**src/rtl/divider_pkg.sv**
```systemverilog
// Shared types and constants for the iterative restoring divider.
// Imported by the divider top and its single-step datapath.
package divider_pkg;

    typedef enum logic [1:0] {
        IDLE,
        RUN,
        FIX
    } state_t;

    localparam int DEF_WIDTH = 32;

    // Counter must be able to hold the value WIDTH itself.
    function automatic int cnt_width(input int w);
        return $clog2(w) + 1;
    endfunction

endpackage

```
**src/rtl/divider_step.sv**
```systemverilog
// One radix-2 restoring division step: shift in a dividend bit,
// trial-subtract the divisor, keep the difference if it fits.
module divider_step
    import divider_pkg::*;
#(
    parameter int WIDTH = DEF_WIDTH
) (
    input  logic [WIDTH-1:0] rem,
    input  logic             dvd_msb,
    input  logic [WIDTH-1:0] div,
    output logic [WIDTH-1:0] rem_next,
    output logic             q_bit
);

    logic [WIDTH:0] shifted;

    // Shifted remainder is one bit wider so the compare never overflows.
    always_comb begin
        shifted  = {rem, dvd_msb};
        q_bit    = (shifted >= {1'b0, div});
        rem_next = q_bit ? WIDTH'(shifted - {1'b0, div})
                         : shifted[WIDTH-1:0];
    end

endmodule

```
**src/rtl/divider_iterative.sv**
```systemverilog
// Iterative radix-2 restoring divider, signed or unsigned, fixed
// latency of WIDTH+2 cycles from accept to the valid_out pulse.
module divider_iterative
    import divider_pkg::*;
#(
    parameter int WIDTH = DEF_WIDTH
) (
    input  logic             clk,
    input  logic             rst_n,
    input  logic             valid_in,
    input  logic             is_signed,
    input  logic [WIDTH-1:0] a,
    input  logic [WIDTH-1:0] b,
    output logic             busy,
    output logic             valid_out,
    output logic [WIDTH-1:0] q,
    output logic [WIDTH-1:0] r,
    output logic             div_by_zero
);

    localparam int CW = cnt_width(WIDTH);

    state_t           state;
    logic [CW-1:0]    cnt;
    logic             sgn_a;
    logic             sgn_b;
    logic             zflag;
    logic [WIDTH-1:0] a_raw;
    logic [WIDTH-1:0] dvd;
    logic [WIDTH-1:0] dvs;
    logic [WIDTH-1:0] quot;
    logic [WIDTH-1:0] rem;
    logic [WIDTH-1:0] rem_nx;
    logic             q_bit;
    logic             neg_a;
    logic             neg_b;
    logic [WIDTH-1:0] abs_a;
    logic [WIDTH-1:0] abs_b;

    // Operand magnitudes; the most negative value maps to 2^(WIDTH-1).
    always_comb begin
        neg_a = is_signed & a[WIDTH-1];
        neg_b = is_signed & b[WIDTH-1];
        abs_a = neg_a ? -a : a;
        abs_b = neg_b ? -b : b;
    end

    divider_step #(
        .WIDTH(WIDTH)
    ) u_step (
        .rem      (rem),
        .dvd_msb  (dvd[WIDTH-1]),
        .div      (dvs),
        .rem_next (rem_nx),
        .q_bit    (q_bit)
    );

    // Control FSM plus datapath registers and registered results.
    always_ff @(posedge clk) begin
        if (!rst_n) begin
            state       <= IDLE;
            cnt         <= '0;
            busy        <= 1'b0;
            valid_out   <= 1'b0;
            q           <= '0;
            r           <= '0;
            div_by_zero <= 1'b0;
            sgn_a       <= 1'b0;
            sgn_b       <= 1'b0;
            zflag       <= 1'b0;
            a_raw       <= '0;
            dvd         <= '0;
            dvs         <= '0;
            quot        <= '0;
            rem         <= '0;
        end else begin
            valid_out <= 1'b0;
            case (state)
                IDLE: begin
                    if (valid_in) begin
                        sgn_a <= neg_a;
                        sgn_b <= neg_b;
                        zflag <= (b == '0);
                        a_raw <= a;
                        dvd   <= abs_a;
                        dvs   <= abs_b;
                        quot  <= '0;
                        rem   <= '0;
                        cnt   <= '0;
                        busy  <= 1'b1;
                        state <= RUN;
                    end
                end
                RUN: begin
                    rem  <= rem_nx;
                    dvd  <= {dvd[WIDTH-2:0], 1'b0};
                    quot <= {quot[WIDTH-2:0], q_bit};
                    cnt  <= cnt + 1'b1;
                    if (cnt == CW'(WIDTH - 1)) begin
                        state <= FIX;
                    end
                end
                FIX: begin
                    if (zflag) begin
                        q <= '1;
                        r <= a_raw;
                    end else begin
                        q <= (sgn_a ^ sgn_b) ? -quot : quot;
                        r <= sgn_a ? -rem : rem;
                    end
                    div_by_zero <= zflag;
                    valid_out   <= 1'b1;
                    busy        <= 1'b0;
                    state       <= IDLE;
                end
                default: begin
                    state <= IDLE;
                end
            endcase
        end
    end

endmodule

```
**config.mk**
```make
export PLATFORM = asap7
export DESIGN_NAME = divider_iterative
export DESIGN_NICKNAME = d
export VERILOG_FILES = /design/src/rtl/divider_pkg.sv /design/src/rtl/divider_step.sv /design/src/rtl/divider_iterative.sv
export SDC_FILE = /design/constraint.sdc
export NUM_CORES = 1
export LEC_CHECK = 0
export BUFFER_PORTS_ARGS = -buffer_cell BUFx2_ASAP7_75t_R
export CORE_MARGIN = 3
export CORE_UTILIZATION = 30
export CORNER = BC
export CTS_BUF_LIST = BUFx8_ASAP7_75t_R
export DETAILED_ROUTE_END_ITERATION = 8
export GPL_ROUTABILITY_DRIVEN = 0
export GPL_TIMING_DRIVEN = 0
export SLEW_MARGIN = 10
export SYNTH_ARGS = -nofsm -noshare
export SYNTH_HDL_FRONTEND = slang
export SYNTH_SLANG_ARGS = --single-unit
```
**constraint.sdc**
```tcl
# times in ps, capacitances in fF
create_clock -name clk -period 820 [get_ports clk]
set_clock_uncertainty 20 [all_clocks]
set_input_delay 82 -clock clk [delete_from_list [all_inputs] [get_ports clk]]
set_output_delay 82 -clock clk [all_outputs]
set_load 1 [all_outputs]
```
**asap7_excerpts/config.mk**
```make
# Some lines of asap7/config.mk
# A value set with ?= is a default, which the design's own settings replace.
export DONT_USE_CELLS          = *x1p*_ASAP7* *xp*_ASAP7*
export DONT_USE_CELLS          += SDF* ICG*
export PLACE_DENSITY ?= 0.60
export MIN_ROUTING_LAYER       ?= M2
export MIN_CLK_ROUTING_LAYER   ?= M4
export MAX_ROUTING_LAYER       ?= M7
```
**asap7_excerpts/tech.lef**
```lef
# Some lines of asap7/lef/asap7_tech_1x_201209.lef
LAYER M2
  TYPE ROUTING ;
  DIRECTION HORIZONTAL ;
  WIDTH 0.018 ;
  PITCH 0.045 0.036 ;
END M2
LAYER M3
  TYPE ROUTING ;
  DIRECTION VERTICAL ;
  PITCH 0.036 ;
  WIDTH 0.018 ;
END M3
LAYER M4
  TYPE ROUTING ;
  DIRECTION HORIZONTAL ;
  PITCH 0.048 ;
  WIDTH 0.024 ;
END M4
LAYER M5
  TYPE ROUTING ;
  DIRECTION VERTICAL ;
  PITCH 0.048 ;
  WIDTH 0.024 ;
END M5
LAYER M6
  TYPE ROUTING ;
  DIRECTION HORIZONTAL ;
  PITCH 0.064 ;
  WIDTH 0.032 ;
END M6
LAYER M7
  TYPE ROUTING ;
  DIRECTION VERTICAL ;
  PITCH 0.064 ;
  WIDTH 0.032 ;
  TYPE ROUTING ;
  DIRECTION VERTICAL ;
END M7
# Some lines of asap7/lef/asap7sc7p5t_28_R_1x_220121a.lef
SITE asap7sc7p5t
  CLASS CORE ;
  SIZE 0.054 BY 0.270 ;
END asap7sc7p5t
```
**asap7_excerpts/setRC.tcl**
```tcl
# Some lines of asap7/setRC.tcl
# Resistance in kohm and capacitance in fF, per um of wire. Final timing uses extracted values instead.
set_layer_rc -layer M2 -resistance 4.62311E-02 -capacitance 1.84542E-01
set_layer_rc -layer M3 -resistance 3.63251E-02 -capacitance 1.53955E-01
set_layer_rc -layer M4 -resistance 2.03083E-02 -capacitance 1.89434E-01
set_layer_rc -layer M5 -resistance 1.93005E-02 -capacitance 1.71593E-01
set_layer_rc -layer M6 -resistance 1.18619E-02 -capacitance 1.76146E-01
set_layer_rc -layer M7 -resistance 1.25311E-02 -capacitance 1.47030E-01
set_wire_rc -signal -resistance 3.23151E-02 -capacitance 1.73323E-01
set_wire_rc -clock -resistance 5.13971E-02 -capacitance 1.44549E-01
```
**asap7_excerpts/cells.lib**
```liberty
/* Excerpt of the cell library that the flow read, with its values unchanged. It holds, for a
   selection of cell families, the type with the most total area after synthesis of run 1. It also
   covers part of the worst setup path after synthesis of run 1. Delay tables are given for some
   arcs of that path, cut to the rows and columns near its slews and loads. Where several tables fit
   an arc's edges, the slowest sets its delay; tables that set no delay on this path are left out.
   The other tables are samples, cut to their first index points. Units and nominal conditions, the
   same in each file, are given once. Everything else is left out. */
/* asap7/lib/NLDM/asap7sc7p5t_INVBUF_RVT_FF_nldm_220122.lib.gz */
library (asap7sc7p5t_INVBUF_RVT_FF_nldm_211120) {
  delay_model : table_lookup;
  capacitive_load_unit (1,ff);
  leakage_power_unit : "1pW";
  time_unit : "1ps";
  voltage_unit : "1V";
  nom_temperature : 0;
  nom_voltage : 0.77;
  operating_conditions (PVT_0P77V_0C) {
    process : 1;
    temperature : 0;
    voltage : 0.77;
  }
  lu_table_template (delay_template_7x7_x1) {
    variable_1 : input_net_transition;
    variable_2 : total_output_net_capacitance;
  }
  cell (BUFx3_ASAP7_75t_R) {
    area : 0.08748;
    pin (Y) {
      direction : output;
      function : "A";
      timing () {
        related_pin : "A";
        timing_sense : positive_unate;
        timing_type : combinational;
        cell_fall (delay_template_7x7_x1) {
          index_1 ("5, 10, 20");
          index_2 ("2.88, 5.76, 11.52");
          values ( \
            "13.7857, 16.5021, 21.2998", \
            "15.4008, 18.1104, 22.91", \
            "18.4813, 21.196, 26.0084" \
          );
        }
      }
    }
    pin (A) {
      direction : input;
      capacitance : 0.693513;
    }
  }
}
/* asap7/lib/NLDM/asap7sc7p5t_OA_RVT_FF_nldm_211120.lib.gz */
library (asap7sc7p5t_OA_RVT_FF_nldm_211120) {
  lu_table_template (delay_template_7x7_x1) {
    variable_1 : input_net_transition;
    variable_2 : total_output_net_capacitance;
  }
  cell (OA211x2_ASAP7_75t_R) {
    area : 0.11664;
    pin (Y) {
      direction : output;
      function : "(A1 * B * C) + (A2 * B * C)";
      timing () {
        related_pin : "A2";
        timing_sense : positive_unate;
        timing_type : combinational;
        cell_rise (delay_template_7x7_x1) {
          index_1 ("10, 20");
          index_2 ("1.44, 2.88");
          values ( \
            "20.1129, 22.9737", \
            "22.9453, 25.7867" \
          );
        }
      }
    }
    pin (A1) {
      direction : input;
      capacitance : 0.541166;
    }
    pin (A2) {
      direction : input;
      capacitance : 0.570419;
    }
    pin (B) {
      direction : input;
      capacitance : 0.437017;
    }
    pin (C) {
      direction : input;
      capacitance : 0.447261;
    }
  }
  cell (OA21x2_ASAP7_75t_R) {
    area : 0.10206;
    leakage_power () {
      value : 118.393;
    }
    pin (Y) {
      direction : output;
      function : "(A1 * B) + (A2 * B)";
    }
    pin (A1) {
      direction : input;
      capacitance : 0.618357;
    }
    pin (A2) {
      direction : input;
      capacitance : 0.64849;
    }
    pin (B) {
      direction : input;
      capacitance : 0.636321;
    }
  }
}
/* asap7/lib/NLDM/asap7sc7p5t_SIMPLE_RVT_FF_nldm_211120.lib.gz */
library (asap7sc7p5t_SIMPLE_RVT_FF_nldm_250407) {
  lu_table_template (delay_template_7x7) {
    variable_1 : input_net_transition;
    variable_2 : total_output_net_capacitance;
  }
  power_lut_template (power_template_7x7) {
    variable_1 : input_transition_time;
    variable_2 : total_output_net_capacitance;
  }
  cell (OR3x1_ASAP7_75t_R) {
    area : 0.08748;
    pin (Y) {
      direction : output;
      function : "(A) + (B) + (C)";
      timing () {
        related_pin : "B";
        timing_sense : positive_unate;
        timing_type : combinational;
        cell_fall (delay_template_7x7) {
          index_1 ("5, 10, 20");
          index_2 ("0.72, 1.44, 2.88");
          values ( \
            "19.2169, 21.7814, 26.0397", \
            "20.2748, 22.8326, 27.0857", \
            "22.4748, 25.0305, 29.2927" \
          );
        }
      }
    }
    pin (A) {
      direction : input;
      capacitance : 0.653695;
    }
    pin (B) {
      direction : input;
      capacitance : 0.613187;
    }
    pin (C) {
      direction : input;
      capacitance : 0.646268;
    }
  }
  cell (XNOR2x1_ASAP7_75t_R) {
    area : 0.17496;
    pin (Y) {
      direction : output;
      function : "(A * B) + (!A * !B)";
      timing () {
        related_pin : "B";
        timing_sense : positive_unate;
        timing_type : combinational;
        when : "A";
        cell_rise (delay_template_7x7) {
          index_1 ("10, 20");
          index_2 ("0.72, 1.44, 2.88");
          values ( \
            "15.2475, 16.6891, 19.1478", \
            "16.9695, 18.4264, 20.9045" \
          );
        }
      }
    }
    pin (A) {
      direction : input;
      capacitance : 1.68122;
    }
    pin (B) {
      direction : input;
      capacitance : 1.69924;
    }
  }
  cell (XNOR2x2_ASAP7_75t_R) {
    area : 0.16038;
    cell_leakage_power : 154.365;
    leakage_power () {
      value : 154.365;
    }
    pin (Y) {
      direction : output;
      function : "(A * B) + (!A * !B)";
      internal_power () {
        related_pin : "B";
        rise_power (power_template_7x7) {
          index_1 ("5, 10");
          index_2 ("1.44, 2.88, 5.76");
          values ( \
            "1.28126, 1.30148, 1.31864", \
            "1.26902, 1.28803, 1.30624" \
          );
        }
      }
    }
    pin (A) {
      direction : input;
      capacitance : 1.08224;
    }
    pin (B) {
      direction : input;
      capacitance : 1.01434;
    }
  }
}
/* asap7/lib/NLDM/asap7sc7p5t_SEQ_RVT_FF_nldm_220123.lib */
library (asap7sc7p5t_SEQ_RVT_FF_nldm_220123) {
  power_lut_template (passive_power_template_7x1) {
    variable_1 : input_transition_time;
  }
  cell (DFFHQNx1_ASAP7_75t_R) {
    area : 0.2916;
    leakage_power () {
      value : 150.698;
    }
    pin (QN) {
      direction : output;
      function : "IQN";
    }
    pin (CLK) {
      direction : input;
      capacitance : 0.52201;
      internal_power () {
        when : "(!D * !QN)";
        fall_power (passive_power_template_7x1) {
          index_1 ("5, 10, 20");
          values ( \
            "0.729938, 0.724046, 0.718802" \
          );
        }
      }
    }
    pin (D) {
      direction : input;
      capacitance : 0.62135;
    }
    ff (IQN,IQNN) {
      clocked_on : "CLK";
      next_state : "!D";
    }
  }
}
```
### After elaboration in Yosys (flattened, before gate mapping)

Index checks and enable logic that the tools add are counted.

* flip-flop bits (word level): 238
* input bits: 68

* $add $sub $neg: 6
* $lt $le $gt $ge: 1
* equality and inequality tests: 5
* multiplexer cells: 20
* bitwise operators: 3
* reduce and logical (&&, ||, !) cells: 8

Operators with widths (number)
* 32-bit two-way mux: 9
* 32-bit case mux with 2 select lines: 3
* 32-bit negator: 4
* 33-bit by 32-bit greater-or-equal comparator with 1-bit output: 1
* 32-bit logical NOT: 1
* 32-bit subtractor: 1
* 6-bit case mux with 2 select lines: 1
* 2-bit AND reduction: 4
* 6-bit by 1-bit adder with 6-bit output (second input constant): 1
* 6-bit by 5-bit equality test with 1-bit output (second input constant): 1
* 6-bit two-way mux: 1
* 2-bit two-way mux: 2
* 2-bit != test (second input constant): 2
* 2-bit case mux with 2 select lines: 1
* 2-bit nonzero test: 2
* 1-bit bitwise AND: 2
* 2-bit by 1-bit equality test with 1-bit output (second input constant): 1
* 2-bit equality test (second input constant): 1
* 2-bit logical NOT: 1
* 1-bit two-way mux: 2
* 1-bit case mux with 2 select lines: 1
* 1-bit XOR: 1

### Longest topological paths before layout

Gate-level depths: netlist of run 1.

* depth in word-level cells: 4
* depth in mapped cells: 13
* gate-level depth less buffers: 13

### Modules after synthesis

A second synthesis of run 1 with hierarchy kept.

* cells, all modules: 1943
* area total of the unflattened synthesis: 242.567 um2

Modules (own cells, without submodules)
* divider_iterative: times used 1, cells an instance 1497, area each 194.701 um2
* divider_step: times used 1, cells an instance 446, area each 47.866 um2

### Worst setup path before layout of run 1

Ideal clock, no wire load.

* path type: input to register
* start point: in b[4]
* end point: reg dvs[30]
* data arrival time: 374.9 ps
* setup slack: 410.0 ps
* stages: 12
* buffers on the path: 2
* cells stage by stage: OR5x1 OR4x1 OR3x1 OR5x1 BUFx3 OR3x1 OR2x2 BUFx3 OR4x1 NAND2x1 XNOR2x1 OA211x2

* longest elaborated chain between the ends: 2

RTL lines
* start: declaration: line divider_iterative.sv:13 `input logic [WIDTH-1:0] b,`
* 32-bit negator: line divider_iterative.sv:45 `abs_b = neg_b ? -b : b;`
* 32-bit two-way mux: line divider_iterative.sv:45
* end signal: assignment: line divider_iterative.sv:86 `dvs <= abs_b;`
* end: declaration: line divider_iterative.sv:30 `logic [WIDTH-1:0] dvs;`

No other way between the ends.
A chain may end at the register's enable or synchronous reset.

### Final worst setup path of run 1

* start point: reg rem[0]
* end point: reg r[31]

* longest elaborated chain between the ends: 3

RTL lines
* start: declaration: line divider_iterative.sv:32 `logic [WIDTH-1:0] rem;`
* start signal: assignment: line divider_iterative.sv:95 `rem <= rem_nx;`
* 32-bit negator: line divider_iterative.sv:109 `r <= sgn_a ? -rem : rem;`
* 32-bit two-way mux: line divider_iterative.sv:109
* 32-bit two-way mux: line divider_iterative.sv:104 `if (zflag) begin`
* end signal: assignment: line divider_iterative.sv:106 `r <= a_raw;`
* end signal: assignment: line divider_iterative.sv:109
* end: declaration: line divider_iterative.sv:17 `output logic [WIDTH-1:0] r,`

No other way between the ends.

### Cells and area after synthesis of run 1, for the excerpt's cell types

Instances and area
* DFFHQNx1: number 238, area of all instances 69.401 um2
* XNOR2x2: number 153, area of all instances 24.538 um2
* OA21x2: number 141, area of all instances 14.390 um2
* OA211x2: number 111, area of all instances 12.947 um2
* OR3x1: number 75, area of all instances 6.561 um2
* BUFx3: number 3, area of all instances 0.262 um2
* XNOR2x1: number 1, area of all instances 0.175 um2
* types not in the excerpt (30): number 995, area of all instances 92.904 um2
* all cells: number 1717, area of all instances 221.179 um2

### Worst setup path after synthesis of run 1, arc by arc

Ideal clock, no wire load.

* path type: input to register
* input arrival: 82.0 ps

Arc by arc
* OR5x1: pins E -> Y, edge in and out fall -> fall, input transition 0.0 ps, fanout 4, output load 2.97 fF, cell delay 39.3 ps
* OR4x1: pins D -> Y, edge in and out fall -> fall, input transition 23.1 ps, fanout 3, output load 2.34 fF, cell delay 34.0 ps
* OR3x1: pins C -> Y, edge in and out fall -> fall, input transition 18.1 ps, fanout 5, output load 3.70 fF, cell delay 30.9 ps
* OR5x1: pins E -> Y, edge in and out fall -> fall, input transition 22.8 ps, fanout 1, output load 0.69 fF, cell delay 34.0 ps
* BUFx3: pins A -> Y, edge in and out fall -> fall, input transition 11.2 ps, fanout 8, output load 5.42 fF, cell delay 18.2 ps
* OR3x1: pins B -> Y, edge in and out fall -> fall, input transition 12.3 ps, fanout 2, output load 1.62 fF, cell delay 23.9 ps
* OR2x2: pins B -> Y, edge in and out fall -> fall, input transition 13.0 ps, fanout 1, output load 0.69 fF, cell delay 17.3 ps
* BUFx3: pins A -> Y, edge in and out fall -> fall, input transition 6.2 ps, fanout 7, output load 5.38 fF, cell delay 16.5 ps
* OR4x1: pins C -> Y, edge in and out fall -> fall, input transition 12.2 ps, fanout 2, output load 1.68 fF, cell delay 29.9 ps
* NAND2x1: pins A -> Y, edge in and out fall -> rise, input transition 14.9 ps, fanout 1, output load 1.68 fF, cell delay 13.7 ps
* XNOR2x1: pins B -> Y, edge in and out rise -> rise, input transition 17.7 ps, fanout 1, output load 0.57 fF, cell delay 16.3 ps
* OA211x2: pins A2 -> Y, edge in and out rise -> rise, input transition 11.4 ps, fanout 1, output load 0.62 fF, cell delay 18.9 ps

* data arrival time: 374.9 ps
* data required time: 784.8 ps
* setup slack: 410.0 ps

==> results.md, run 1 <==
* **Max H-tree Level** 1
* **distinct cell type count after synthesis** 37
* **Routed Antenna Nets** 0
* **Worst VDD drop** 0.00466 V
* **number of failing setup endpoints in the final timing report** 0
* **total negative slack for setup checks** 0 ps
* **path class of the lowest-slack min-delay path** flip-flop to flip-flop
* **list of cells traversed by the critical path** BUFx2 > AND5x1 > AND5x1 > AND5x1 > AND5x1 > AND4x1 > AND3x1 > AO21x1 > XNOR2x2 > OA21x2 > NOR2x1
* **global-route wire length before repair** 9130 um
* **total DRC errors in the routed layout** 0
* **synth cell count leaders** DFFHQNx1 (238), XNOR2x2 (153), OA21x2 (141), INVx1 (134), BUFx2 (131)
* **proportion of synthesized chip area in sequential cells** 0.314
* **number of buffers added for setup after CTS** 0
* **Pleak** 173 nW
* **root buffer selected by CTS** BUFx8
* **number of global-route vias before repair** 15085
* **pin count of the biggest net entering global routing** 15
* **transition time at the pin with the least slew margin** 69.4 ps
* **Core Rows** 99
* **number of detailed-routing iterations run before antenna repair** 4
* **Die Footprint** 0.00110 mm2
* **Syn Inst Count** 1717
* **buffers added on ports** 134
* **top cell type by total area after synthesis** DFFHQNx1
* **DP HPWL** 5010 um
* **XOR/XNOR Fraction of Synth Area** 0.137
* **Detailed Route Iter0 Violations** 358
* **clock-pin transition on the worst setup and hold timing paths** 12 ps
* **count of cells resized by post-cts repair** 0
* **pwr/cell area** 9660 mW/mm2
* **shortest period the worst path allows** 387 ps
* **R2R setup slack** 433 ps
* **critical path type** flip-flop to flip-flop
* **ant diodes** 0
* **Synth Net Count** 1786
* **unrepaired setup endpoints after global routing** false
* **post-synthesis instance area** 221 um2
* **top cell type's share of synthesized area** 0.314
* **worst hold slack after final layout** 17.8 ps
* **kind of start point of the critical path** flip-flop
* **CP arrival** 421 ps
* **fin nets** 1951
* **yosys synthesis warning count** 1
* **critical path peak fanout** 10
* **Async S/R FF share, synth** 0
* **Achievable Freq** 2590 MHz
* **CTS sink cnt** 238
* **CTS tree** built
* **critical path required time** 854 ps
* **Slew Viols, Final** 0
* **via count of the routed design** 17055
* **detailed-route wire length per cell** 2.93 um
* **most area-consuming cells after synthesis** DFFHQNx1 (31%), XNOR2x2 (11%), OA21x2 (6.5%)
* **# IOs** 135
* **largest incremental delay on the critical path** 51 ps
* **critical path endpoint category** flip-flop
* **die width** 33.2 um
* **initial cell density of the core** 0.305
* **global router's overall resource usage** 0.0655
* **final wirelength** 6290 um
* **number of buffers inserted for hold repair after clock tree synthesis** 0
* **max-slew headroom at the worst pin** 0.783
* **WP buf/inv** 1
* **synthesized-area fraction occupied by ao, oa, aoi and oai cells** 0.274
* **outcome** complete, no violations
* **dominant register cell in the synthesized netlist** DFFHQNx1
* **Max-Cap Viols** 0
* **post-synthesis to final-layout area growth** 10.5%
* **global route overflow** 0
* **family with the most delay on the worst path** simple AND/OR/NAND/NOR gates
* **largest family of logic cells by synthesized area** compound AO/OA/AOI/OAI gates
* **standard cell with the maximum stage delay on the critical path** AND5x1
* **per-cell via count in the routed design** 7.95
* **number of buffers added by the clock tree synthesis step** 29
* **core area** 725 um2
* **maximum buffer depth of the clock tree** 3
* **Final Hold Fails** 0
* **area share of fa/ha/maj cells after synthesis** 0.00626
* **most frequently used cell type in the post-synthesis netlist** DFFHQNx1
* **worst skew pair latency** 66 ps
* **total of flip-flops plus latches after synthesis** 238
* **Die Height** 33.2 um
* **Mapped Avg Cell Area** 0.129 um2
* **final worst path period share** 0.472
* **Crit path top cell by count** AND5x1
* **share of cells above drive strength 1** 0.473
* **simple logic cell fraction of the synthesized area** 0.197
==> worst paths after layout <==
path,cells past startpoint,endpoint,startpoint
max,11,r[31]$_SDFFE_PN0P_,rem[0]$_SDFFE_PN0P_
max reg2reg,11,r[31]$_SDFFE_PN0P_,rem[0]$_SDFFE_PN0P_
min reg2reg,1,quot[31]$_SDFFE_PN0P_,quot[31]$_SDFFE_PN0P_
min,1,quot[31]$_SDFFE_PN0P_,quot[31]$_SDFFE_PN0P_
==> where the power goes <==
group          total, mW  internal (mW)  switching [mW]  leakage (nW)
logic               1.48          0.807           0.673           129
clock network      0.340          0.179           0.161          5.15
registers          0.540          0.503          0.0368          38.9
total               2.36           1.49           0.870           173
==> logic make-up (layout without fill, tap and decap cells) <==
logic type,Yosys count,after routing
compound gates,522,522
xor+xnor,189,189
fa+ha+maj,10,10
buf+inv,270,449
flops,238,238
simple gates,488,488
==> state kept, by name, summed over array words and instances, names as in the netlist <==
| register | count |
|---|---|
| cnt | 6 |
| q | 32 |
| dvd | 32 |
| sgn_b | 1 |
| state | 2 |
| r | 32 |
| quot | 32 |
| valid_out | 1 |
| sgn_a | 1 |
| busy | 1 |
| zflag | 1 |
| div_by_zero | 1 |
| a_raw | 32 |
| dvs | 32 |
| rem | 32 |
==> placed cells by master, fill, tap and decap left out, drive strengths merged, types with 42 or more instances in the layout <==
cell	synthesis	layout
DFFHQN	238	238
XNOR2	154	154
NAND2	93	93
INV	134	147
NOR2	65	65
OR2	45	45
OR3	75	75
OA211	111	111
AO32	42	42
AO21	81	81
AND2	87	87
AND3	79	79
BUF	136	302
OA21	141	141
==> worst register-to-register path: stages (launching register included) <==
cell,delay [ps]
DFFHQNx1,35
BUFx2,25
AND5x1,40
AND5x1,40
AND5x1,51
AND5x1,43
AND4x1,31
AND3x1,24
AO21x1,17
XNOR2x2,25
OA21x2,17
NOR2x1,7
==> routing by layer <==
| metal | vias to the layer above | routed length (um) | global-route usage |
|---|---|---|---|
| M3 | 1039 | 2850 | 0.125 |
| M2 | 9483 | 2510 | 0.158 |
| M5 | 4 | 262 | 0.0171 |
| M6 | 0 | 0 | 0 |
| M4 | 184 | 665 | 0.0183 |
| M1 | 6345 | - | - |
| M7 | - | 0 | 0 |
==> per-stage QoR <==
| stage | total power, mW | instances | area [um2] | worst slack (ps) | utilization |
|---|---|---|---|---|---|
| 3_5_place_dp | 2.02 | 2099 | 238 | 371 | 0.329 |
| 5_1_grt | 2.43 | 2144 | 244 | 425 | 0.337 |
| 6_report | 2.36 | 2144 | 244 | 433 | 0.337 |
| 2_1_floorplan | 1.86 | 1717 | 221 | 410 | - |
| 4_1_cts | 2.35 | 2144 | 244 | 438 | 0.337 |
| 3_3_place_gp | 2.01 | 2099 | 238 | 372 | 0.329 |
==> area by class of cell <==
class                      instances  area, um2
fill                            3380        480
tap                              248       7.23
inverter                         134       5.86
clock inverter                    13      0.627
sequential                       238       69.4
multi-input combinational       1209        136
clock buffer                      32       5.60
buffer                           136       10.0
timing repair buffer             134       9.77
No activity file was read; power rests on OpenSTA's default activity.
==> run 2: changes to the inputs <==
==> constraint.sdc (replaced) <==
# times in ps, capacitances in fF
create_clock -name clk -period 320 [get_ports clk]
set_clock_uncertainty 20 [all_clocks]
set_input_delay 32 -clock clk [delete_from_list [all_inputs] [get_ports clk]]
set_output_delay 32 -clock clk [all_outputs]
set_load 1 [all_outputs]
==> results.md, run 2 (same netlist as run 1, synthesis figures left out) <==
* **pwr/cell area** 25800 mW/mm2
* **area of all sequential standard cells** 69.7 um2
* **detailed-route wire length per cell** 2.74 um
* **global router's overall resource usage** 0.0681
* **number of detailed-routing iterations run before antenna repair** 4
* **per-cell via count in the routed design** 7.58
* **post-route total power** 6.94 mW
* **Max-Cap Viols** 0
* **critical path endpoint category** flip-flop
* **clock-pin transition on the worst setup and hold timing paths** 12 ps
* **Placed Cells incl. Taps** 2099
* **CP arrival** 362 ps
* **via count of the routed design** 18203
* **critical path type** flip-flop to flip-flop
* **core area** 725 um2
* **Die Height** 33.2 um
* **shortest period the worst path allows** 326 ps
* **max-slew headroom at the worst pin** 0.787
* **Routed Antenna Nets** 0
* **final wirelength** 6580 um
* **worst r2r path cells** 12
* **post-synthesis to final-layout area growth** 21.6%
* **total negative slack for setup checks** -70.0 ps
* **critical path peak fanout** 10
* **Achievable Freq** 3070 MHz
* **critical path required time** 356 ps
* **# IOs** 135
* **number of standard cells in the layout, taps in and fillers out** 2403
* **area used by multi-input combinational logic** 138 um2
* **most used cells in the layout excluding fill and tap cells** BUFx2 (412), DFFHQNx1 (217), XNOR2x2 (153)
* **initial cell density of the core** 0.305
* **final worst path period share** 1.02
* **ant diodes** 0
* **transition time at the pin with the least slew margin** 68.2 ps
* **maximum buffer depth of the clock tree** 3
* **kind of start point of the critical path** flip-flop
* **number of buffers added by the clock tree synthesis step** 29
* **most common cell after layout, fill and taps aside** BUFx2
* **root buffer selected by CTS** BUFx8
* **worst skew pair latency** 67 ps
* **Min-Delay Path Depth** 5
* **CTS tree** built
* **number of global-route vias before repair** 16464
* **Slew Viols, Final** 0
* **Final Hold Fails** 0
* **Detailed Route Iter0 Violations** 389
* **final worst slack** -6.22 ps
* **global-route wire length before repair** 9570 um
* **total DRC errors in the routed layout** 0
* **pin count of the biggest net entering global routing** 15
* **unrepaired setup endpoints after global routing** true
* **Core Rows** 99
* **area of placed instances** 240 um2
* **CTS sink cnt** 238
* **Worst VDD drop** 0.0141 V
* **Pleak** 198 nW
* **global route overflow** 0
* **Max H-tree Level** 1
* **path class of the lowest-slack min-delay path** input pin to flip-flop
* **total non-filler cell area in the finished layout** 269 um2
* **buffers added on ports** 134
* **die width** 33.2 um
* **fin nets** 2207
* **share of cells above drive strength 1** 0.558
* **fill cell instance count of the final layout** 3432
* **number of failing setup endpoints in the final timing report** 20
* **violations in the final reports** negative setup slack
* **Die Footprint** 0.00110 mm2
* **R2R setup slack** -6 ps
* **DP HPWL** 5020 um
* **outcome** finished with violations
run 2: metal layers:
| layer | up-vias | track usage | wire length [um] |
|---|---|---|---|
| M1 | 6859 | - | - |
| M2 | 10089 | 0.160 | 2570 |
| M3 | 1113 | 0.132 | 3010 |
| M4 | 142 | 0.0232 | 761 |
| M5 | 0 | 0.0158 | 240 |
| M6 | 0 | 0 | 0 |
| M7 | - | 0 | 0 |
run 2: report_power, final:
part | internal, mW | leakage [nW] | switching, mW | total [mW]
logic | 2.70 | 153 | 1.93 | 4.63
registers | 1.29 | 39.8 | 0.0965 | 1.39
clock network | 0.490 | 5.53 | 0.427 | 0.917
total | 4.48 | 198 | 2.45 | 6.94
run 2: area by class of cell:
class,count,share of cell area
sequential,238,0.259
tap,248,0.0269
timing repair buffer,391,0.111
clock inverter,14,0.00271
inverter,134,0.0223
multi-input combinational,1209,0.513
clock buffer,34,0.0221
buffer,135,0.0421
run 2: through the flow:
step                      hold WS, ps   util  worst slack [ps]
after global routing             2.03  0.371             -11.2
after CTS                       0.853  0.368             -2.91
after floorplan                  15.8      -             -25.2
after global placement           16.6  0.331             -66.2
after detailed placement         17.4  0.331             -66.1
final                            4.48  0.371             -6.22
run 2: path summary, 6_finish.rpt:
path,to,start
max,rem[22]$_SDFFE_PN0P_,dvs[9]$_SDFFE_PN0P_
min,dvs[2]$_SDFFE_PN0P_,b[2]
max reg2reg,rem[22]$_SDFFE_PN0P_,dvs[9]$_SDFFE_PN0P_
min reg2reg,quot[31]$_SDFFE_PN0P_,quot[31]$_SDFFE_PN0P_
run 2: critical path, cell delays in order, from the launching register on:
cell,delay (ps)
DFFHQNx1,48
XNOR2x2,30
AND2x2,18
OA211x2,30
AND2x2,15
AO21x1,20
OR3x1,24
AO21x1,18
BUFx6f,17
BUFx12f,16
AND3x1,14
XNOR2x2,20
AO32x1,17
run 2: timing repair:
item                       CTS  global route
gates resized for setup     55            11
hold endpoints to repair   109             0
setup endpoints to repair   36            31
pin swaps                   25            26
hold buffers               172             0
setup buffers               57            27
gates cloned                 1             0
==> run 3: changes to the inputs <==
--- a/config.mk
+++ b/config.mk
@@ -13,6 +13,7 @@
 export DETAILED_ROUTE_END_ITERATION = 8
 export GPL_ROUTABILITY_DRIVEN = 0
 export GPL_TIMING_DRIVEN = 0
+export SETUP_SLACK_MARGIN = 2.0
 export SLEW_MARGIN = 10
 export SYNTH_ARGS = -nofsm -noshare
 export SYNTH_HDL_FRONTEND = slang
==> results.md, run 3 (same netlist as run 1, synthesis figures left out) <==
* **die width** 33.2 um
* **share of cells above drive strength 1** 0.554
* **global-route wire length before repair** 9480 um
* **worst hold slack after final layout** 3.40 ps
* **critical path required time** 355 ps
* **worst skew pair latency** 66 ps
* **root buffer selected by CTS** BUFx8
* **Routed Antenna Nets** 0
* **core area** 725 um2
* **shortest period the worst path allows** 328 ps
* **Max-Cap Viols** 0
* **number of buffers added by the clock tree synthesis step** 30
* **CP arrival** 363 ps
* **via count of the routed design** 18178
* **max-slew headroom at the worst pin** 0.774
* **clock-pin transition on the worst setup and hold timing paths** 12 ps
* **largest incremental delay on the critical path** 39 ps
* **outcome** finished with violations
* **list of cells traversed by the critical path** BUFx6f > XNOR2x2 > AND2x4 > AO32x1 > AO221x1 > AO21x1 > OR3x1 > AO21x1 > BUFx6f > BUFx12f > AND3x1 > XNOR2x2 > AO32x1
* **fin nets** 2201
* **# IOs** 135
* **WP buf/inv** 3
* **Worst R2R Start** rem[14]$_SDFFE_PN0P_
* **pwr/cell area** 25600 mW/mm2
* **family with the most delay on the worst path** compound AO/OA/AOI/OAI gates
* **Die Height** 33.2 um
* **initial cell density of the core** 0.305
* **total negative slack for setup checks** -97.5 ps
* **detailed-route wire length per cell** 2.73 um
* **end-of-flow core utilization** 0.370
* **number of standard cells in the layout, taps in and fillers out** 2398
* **maximum buffer depth of the clock tree** 3
* **per-cell via count in the routed design** 7.58
* **DP HPWL** 5030 um
* **transition time at the pin with the least slew margin** 72.4 ps
* **global route overflow** 0
* **CTS sink cnt** 238
* **Pleak** 197 nW
* **critical path peak fanout** 9
* **number of global-route vias before repair** 16266
* **final wirelength** 6540 um
* **kind of start point of the critical path** flip-flop
* **number of detailed-routing iterations run before antenna repair** 4
* **most used cells in the layout excluding fill and tap cells** BUFx2 (412), DFFHQNx1 (219), XNOR2x2 (153)
* **Placed Cells incl. Taps** 2099
* **unrepaired setup endpoints after global routing** true
* **global router's overall resource usage** 0.0676
* **violations in the final reports** negative setup slack
* **Achievable Freq** 3050 MHz
* **Slew Viols, Final** 0
* **start point of the critical path** rem[14]$_SDFFE_PN0P_
* **Detailed Route Iter0 Violations** 395
* **Max H-tree Level** 1
* **Worst VDD drop** 0.0131 V
* **path class of the lowest-slack min-delay path** input pin to flip-flop
* **critical path type** flip-flop to flip-flop
* **Final Hold Fails** 0
* **pin count of the biggest net entering global routing** 15
* **ant diodes** 0
* **post-synthesis to final-layout area growth** 21.3%
* **standard cell with the maximum stage delay on the critical path** DFFHQNx1
* **buffers added on ports** 134
* **final worst slack** -7.72 ps
* **number of failing setup endpoints in the final timing report** 22
* **critical path endpoint category** flip-flop
* **total DRC errors in the routed layout** 0
* **Die Footprint** 0.00110 mm2
* **CTS tree** built
* **Core Rows** 99
* **Hold Startpoint** a[8]
* **most common cell after layout, fill and taps aside** BUFx2
* **worst setup slack before clock tree synthesis** -68.5 ps
* **final worst path period share** 1.02
-- run 3: timing repair --
action,CTS,global route
pin swaps,20,20
gates resized for setup,49,10
hold endpoints to repair,108,0
setup endpoints to repair,37,37
setup buffers,48,28
gates cloned,1,0
hold buffers,173,0
-- run 3: area by class of cell --
| cell class | count | area (um2) |
|---|---|---|
| fill | 3531 | 456 |
| sequential | 238 | 69.7 |
| timing repair buffer | 383 | 29.4 |
| tap | 248 | 7.23 |
| buffer | 136 | 11.4 |
| clock inverter | 17 | 0.846 |
| clock buffer | 33 | 5.77 |
| multi-input combinational | 1209 | 138 |
| inverter | 134 | 5.99 |
-- run 3: final timing paths --
| path | depth (start not counted) | endpoint | slack (ps) |
|---|---|---|---|
| setup / recovery | 13 | rem[22]$_SDFFE_PN0P_ | -8 |
| setup reg to reg | 13 | rem[22]$_SDFFE_PN0P_ | -8 |
| hold reg to reg | 1 | quot[31]$_SDFFE_PN0P_ | 18 |
| hold / removal | 4 | a_raw[8]$_SDFFE_PN0P_ | 3 |
-- run 3: worst register-to-register path, stage by stage (launching register included) --
cell	delay [ps]
DFFHQNx1	39
BUFx6f	15
XNOR2x2	28
AND2x4	16
AO32x1	23
AO221x1	25
AO21x1	19
OR3x1	23
AO21x1	19
BUFx6f	17
BUFx12f	19
AND3x1	16
XNOR2x2	20
AO32x1	17
-- run 3: where the power goes --
part / internal [mW] / switching [mW] / leakage, nW / total (mW)
Sequential: 1.29 / 0.0961 / 39.7 / 1.39
Combinational: 2.67 / 1.90 / 152 / 4.58
Clock: 0.478 / 0.424 / 5.41 / 0.901
-- run 3: routing by layer --
metal,global-route usage,routed length [um],up-vias
M7,0,0,-
M6,0,0,0
M5,0.0139,214,0
M4,0.0212,729,140
M3,0.133,3040,1117
M2,0.159,2560,10073
M1,-,-,6848
-- run 3: stage by stage --
step / power [mW] / area (um2)
2_1_floorplan: 4.92 / 223
3_3_place_gp: 5.31 / 240
3_5_place_dp: 5.32 / 240
4_1_cts: 6.71 / 266
5_1_grt: 7.05 / 268
6_report: 6.87 / 268
